<file path="src/rtl/dispatch2.sv">
// dispatch2: clocked 4-phase demux steering one bundled-data request
// channel onto one of two output channels, chosen by sel_i per transfer.
module dispatch2 #(
  parameter int unsigned N    = 32'd1,
  parameter int unsigned SYNC = 32'd2
) (
  input  logic         clk,
  input  logic         rst,
  input  logic         r_i,
  output logic         a_i,
  input  logic [N-1:0] d_i,
  input  logic         sel_i,
  output logic         r_o,
  input  logic         a_o,
  output logic [N-1:0] d_o,
  output logic         r1_o,
  input  logic         a1_o,
  output logic [N-1:0] d1_o
);

  typedef enum logic [2:0] {
    IDLE,
    LOAD,
    REQ,
    ACK,
    RTZ
  } state_t;

  state_t         r_state;
  state_t         w_nxt;
  logic [SYNC-1:0] r_rsync;
  logic [SYNC-1:0] r_a0sync;
  logic [SYNC-1:0] r_a1sync;
  logic           r_sel;
  logic           w_rs;
  logic           w_as;
  logic           w_ld;
  logic           w_req;
  logic           w_ack;

  assign w_rs = r_rsync[SYNC-1];
  assign w_as = r_sel ? r_a1sync[SYNC-1]
                      : r_a0sync[SYNC-1];
  assign w_ld = (r_state == IDLE) && w_rs;

  always_ff @(posedge clk) begin
    if (!rst) begin
      r_rsync  <= '0;
      r_a0sync <= '0;
      r_a1sync <= '0;
    end else begin
      r_rsync  <= {r_rsync[SYNC-2:0], r_i};
      r_a0sync <= {r_a0sync[SYNC-2:0], a_o};
      r_a1sync <= {r_a1sync[SYNC-2:0], a1_o};
    end
  end

  always_comb begin
    w_nxt = r_state;
    unique case (r_state)
      IDLE:    if (w_rs) w_nxt = LOAD;
      LOAD:    w_nxt = REQ;
      REQ:     if (w_as) w_nxt = ACK;
      ACK:     if (!w_rs) w_nxt = RTZ;
      RTZ:     if (!w_as) w_nxt = IDLE;
      default: w_nxt = IDLE;
    endcase
  end

  // Outputs are decoded from the next state so each lands in its own flop.
  assign w_req = (w_nxt == REQ) || (w_nxt == ACK);
  assign w_ack = (w_nxt == ACK) || (w_nxt == RTZ);

  always_ff @(posedge clk) begin
    if (!rst) begin
      r_state <= IDLE;
      r_sel   <= 1'b0;
      a_i     <= 1'b0;
      r_o     <= 1'b0;
      r1_o    <= 1'b0;
      d_o     <= '0;
      d1_o    <= '0;
    end else begin
      r_state <= w_nxt;
      a_i     <= w_ack;
      r_o     <= w_req && !r_sel;
      r1_o    <= w_req && r_sel;
      // Output data regs double as the capture regs: valid through LOAD.
      if (w_ld) begin
        r_sel <= sel_i;
        if (sel_i) d1_o <= d_i;
        else       d_o  <= d_i;
      end
    end
  end

endmodule
</file>
<file path="config.mk">
export PLATFORM = ihp-sg13g2
export DESIGN_NAME = dispatch2
export DESIGN_NICKNAME = d
export VERILOG_FILES = /design/src/rtl/dispatch2.sv
export SDC_FILE = /design/constraint.sdc
export NUM_CORES = 1
export LEC_CHECK = 0
export ABC_AREA = 1
export ABC_CLOCK_PERIOD_IN_PS = 1500
export BUFFER_PORTS_ARGS = -buffer_cell sg13g2_buf_1
export CAP_MARGIN = 0
export CORE_AREA = 20 20 83 86
export DETAILED_ROUTE_END_ITERATION = 8
export DIE_AREA = 0 0 103 106
export PLACE_DENSITY = 0.48
export SLEW_MARGIN = 20
export SYNTH_ARGS = -nofsm -noshare
export SYNTH_HDL_FRONTEND = slang
export SYNTH_SLANG_ARGS = --single-unit
</file>
<file path="constraint.sdc">
create_clock -name clk -period 1.5 [get_ports clk]
set_clock_uncertainty 0.1 [all_clocks]
set_input_delay 0.15 -clock clk [delete_from_list [all_inputs] [get_ports clk]]
set_output_delay 0.15 -clock clk [all_outputs]
set_load 0.02 [all_outputs]
</file>
=== Word level (Yosys, flattened, before mapping) ===
Cells that the tools add are included.

* Output and inout port bits: 5
* Register bits after elaboration: 15
* Input bits: 7

* Mux-type cells: 6
* Bitwise operators: 1
* Eq/ne operators: 7
* Reductions and logical operators: 9

{| class="wikitable"
|+ Operators by type and width
! operator !! number
|-
| case mux 3 bit (5 select lines) || 1
|-
| == test 3 x 2 -> 1 bit, second input constant || 4
|-
| 2-to-1 mux 3 bit || 4
|-
| == test 3 bit, second input constant || 2
|-
| AND reduction 2 bit || 2
|-
| == test 3 x 1 -> 1 bit, second input constant || 1
|-
| logical AND 1 bit || 3
|-
| zero test 3 bit || 1
|-
| logical OR 1 bit || 2
|-
| zero test 1 bit || 1
|-
| 2-to-1 mux 1 bit || 1
|-
| inverter 1 bit || 1
|}

=== Longest topological paths before layout ===
* Depth in word-level cells: 6
* Mapped depth: 7
* Depth with buffers taken out: 7

=== Worst setup path before layout ===
OpenSTA, ideal clock, no wires.

* Path kind: flip-flop to flip-flop
* From: register r_state[0]
* To: register d1_o
* Setup slack: 725 ps
* Setup time: 118 ps
* Data arrival time: 557 ps
* Stages on the path, launching flop included: 7
* Cell sequence: dfrbpq_1 > nor2_2 > nand2_2 > nor2b_2 > nand2_1 > nand2_1 > nor2_1

* Longest elaborated chain between the ends: 3

{| class="wikitable"
|+ Ends and longest elaborated chain
! element !! RTL line !! text
|-
| start, declared || 29 || <nowiki>state_t r_state;</nowiki>
|-
| start signal, assigned || 84 || <nowiki>r_state <= w_nxt;</nowiki>
|-
| zero test 3 bit || 44 || <nowiki>assign w_ld = (r_state == IDLE) && w_rs;</nowiki>
|-
| logical AND 1 bit || 44 ||
|-
| AND reduction 2 bit (no source line) || -- ||
|-
| end signal, assigned || 91 || <nowiki>if (sel_i) d1_o <= d_i;</nowiki>
|-
| end, declared || 18 || <nowiki>output logic [N-1:0] d1_o</nowiki>
|}

No other way between the ends.
A chain may end at the register's enable or synchronous reset.

=== Final worst setup path ===
Same ends and word-level chain as after synthesis.

==> results.toml <==
[critical_path]
critPathKind = "reg -> reg"
cp-start-kind = "register"
reg2regPathDepth = 6
cp_data_arrival_time_ns = 0.84
crit_path_max_fanout = 5
r2r-end = "d1_o"
cp_data_required_time_ns = 1.48
reg2reg_setup_slack_ns = 0.64
r2r_start = "r_state[0]"
cp-end-kind = "register"

[timing]
slew_headroom_pct = 94.3
fmax_mhz = 1160
rsz0062_at_grt = "false"
finalSetupViolCount = 0
period_needed_ns = 0.860
hold-worst-slack_ns = 0.0702
finalHoldViolCount = 0
drv_fanout = 0
tightest_slew_ns = 0.142
finalMaxSlewViolations = 0
min_period_over_period_pct = 57.3
fin_setup_tns_ns = 0

[global_route]
grt_usage_pct = 2.58
antenna_found_initial = 0
grt_max_degree = 7
grt_pass1_wl_mm = 2.74
grt-ovfl-total = 0
grt_pass1_vias = 453

[clock_tree]
cts_setup_buffers = 0
cts_buffers = 5
h-tree-depth = 2
clock_sinks = 15
clockBufferDepth = 2
tritoncts = "done"
path_clk_slew_ns = 0.05
clk_latency_ns = 0.18
root_buffer = "buf_2"

[yosys]
synthDistinctLibCells = 14
synth_area_per_cell_sq_um = 16.5
yosys_warnings = 1
netlist_area_sq_um = 1180
ys_seq_area_share_pct = 62.0
synthCells = 72
yosys_register_bits = 15

[floorplan]
coreArea_sq_um = 3770
rows = 16
tap_cells = 0
fp.dieH_um = 106
io_pins = 12
initial_utilization_pct = 31.4
die_w_um = 103
dieArea_sq_um = 10900

[hold_path]
hold_end = "r_a1sync[1]"
min-delay-start = "rst"
hold_path_class = "in -> reg"
whs_path_depth = 3

[final_layout]
drive_gt1_share_pct = 9.43
layout_common_cells = "21 x nand2_1, 15 x dfrbpq_1, 15 x tiehi"
final_nets = 114
area_growth_pct = 22.4
antenna_cells = 0
finalNonFillerCells = 106
final_common_cell = "nand2_1"

[placement]
dp_cells = 97
place.detailed.hpwl_mm = 1.23
port_buffers = 11
gp_congestion = 0.502

[detailed_routing]
routed-wl-metal4_um = 21
num_vias = 466
dr_wl_metal3_um = 770
drc = 0
wire_per_inst_um = 15.2
metal2_length_um = 815
ant_nets = 0
via_per_inst = 4.40
drt_first_pass_iters = 4
drt_iter0_markers = 10
wirelength_mm = 1.61

[run_status]
status = "completed"

[power]
peakVddDrop_mv = 2.71
power_density_nw_per_um2 = 516
p_leak_nw = 147

[job]
maxCapViolCount = 0
-- worst max-delay path: stages, from the launching register on --
cell	delay [ns]
dfrbpq_1	0.21
nor2_2	0.12
nand2_2	0.11
nor2b_2	0.08
nand2_1	0.06
nand2_1	0.04
nor2_1	0.03
-- kinds of logic after synthesis --
logic type / after synthesis / share of synthesized area, %
AO/OA/AOI/OAI: 3 / 2.30
buffers and inverters: 14 / 7.96
flip-flops: 15 / 62.0
other: 1 / 0.613
AND/OR/NAND/NOR: 39 / 27.1
-- metrics by stage --
step                worst slack (ns)  util [%]  total power, mW  area (sq um)
floorplan                      0.725         -            0.589          1290
global route                   0.575      38.4            0.784          1450
global placement               0.634      35.8            0.596          1350
detailed placement             0.640      35.8            0.597          1350
finish                         0.640      38.4            0.749          1450
CTS                            0.629      37.1            0.752          1400
-- layout make-up --
type	count	area (sq um)
Timing Repair Buffer	15	136
Fill cell	252	2320
Inverter	13	70.8
Sequential cell	15	735
Clock inverter	1	5.44
Tie cell	15	109
Multi-Input combinational cell	42	348
Clock buffer	5	45.4
-- worst max-delay path by stage --
stage                           from  endpoint  slack (ns)  depth (start not counted)
after global routing      r_state[1]      d1_o        0.58                          6
after global placement    r_state[2]      d1_o        0.63                          6
after detailed placement  r_state[2]      d1_o        0.64                          6
after floorplan           r_state[0]      d1_o        0.72                          6
after CTS                 r_state[2]      d1_o        0.63                          6
final                     r_state[0]      d1_o        0.64                          6
-- power breakdown --
group / switching [mW] / total, mW / internal (mW)
combinational: 0.0208 / 0.0362 / 0.0154
clock: 0.0871 / 0.155 / 0.0677
sequential: 0.00350 / 0.558 / 0.554
-- Yosys cell counts --
cell type | n | area [sq um]
buf_8 | 1 | 23.6
a21oi_1 | 3 | 27.2
nor3_1 | 3 | 27.2
nor2b_2 | 1 | 12.7
tiehi | 1 | 7.26
nor2_1 | 5 | 36.3
nand2b_1 | 1 | 9.07
inv_1 | 13 | 70.8
nor4_1 | 2 | 21.8
nand2_2 | 1 | 10.9
nand2_1 | 21 | 152
nor2_2 | 3 | 32.7
dfrbpq_1 | 15 | 735
nor2b_1 | 2 | 18.1
-- flip-flops by register name, indices dropped and copies added (netlist names) --
name and cells:
a_i 1, r_state 3, r1_o 1, r_rsync 2, d1_o 1, d_o 1
r_sel 1, r_a0sync 2, r_o 1, r_a1sync 2
-- timing repair --
item                                   in CTS  in global routing
hold buffers                                0                  3
endpoints found under the hold margin       0                  3
resized for setup                           0                  0
-- routing by layer --
| metal | vias to the layer above | global-route usage (%) | part of all wire, % |
|---|---|---|---|
| Metal1 | 279 | - | - |
| Metal2 | 183 | 6.90 | 51 |
| Metal3 | 4 | 3.88 | 48 |
| Metal4 | 0 | 0 | 1.3 |
| Metal5 | - | 0 | 0 |
Note: power is estimated with default switching activity, not from simulation.
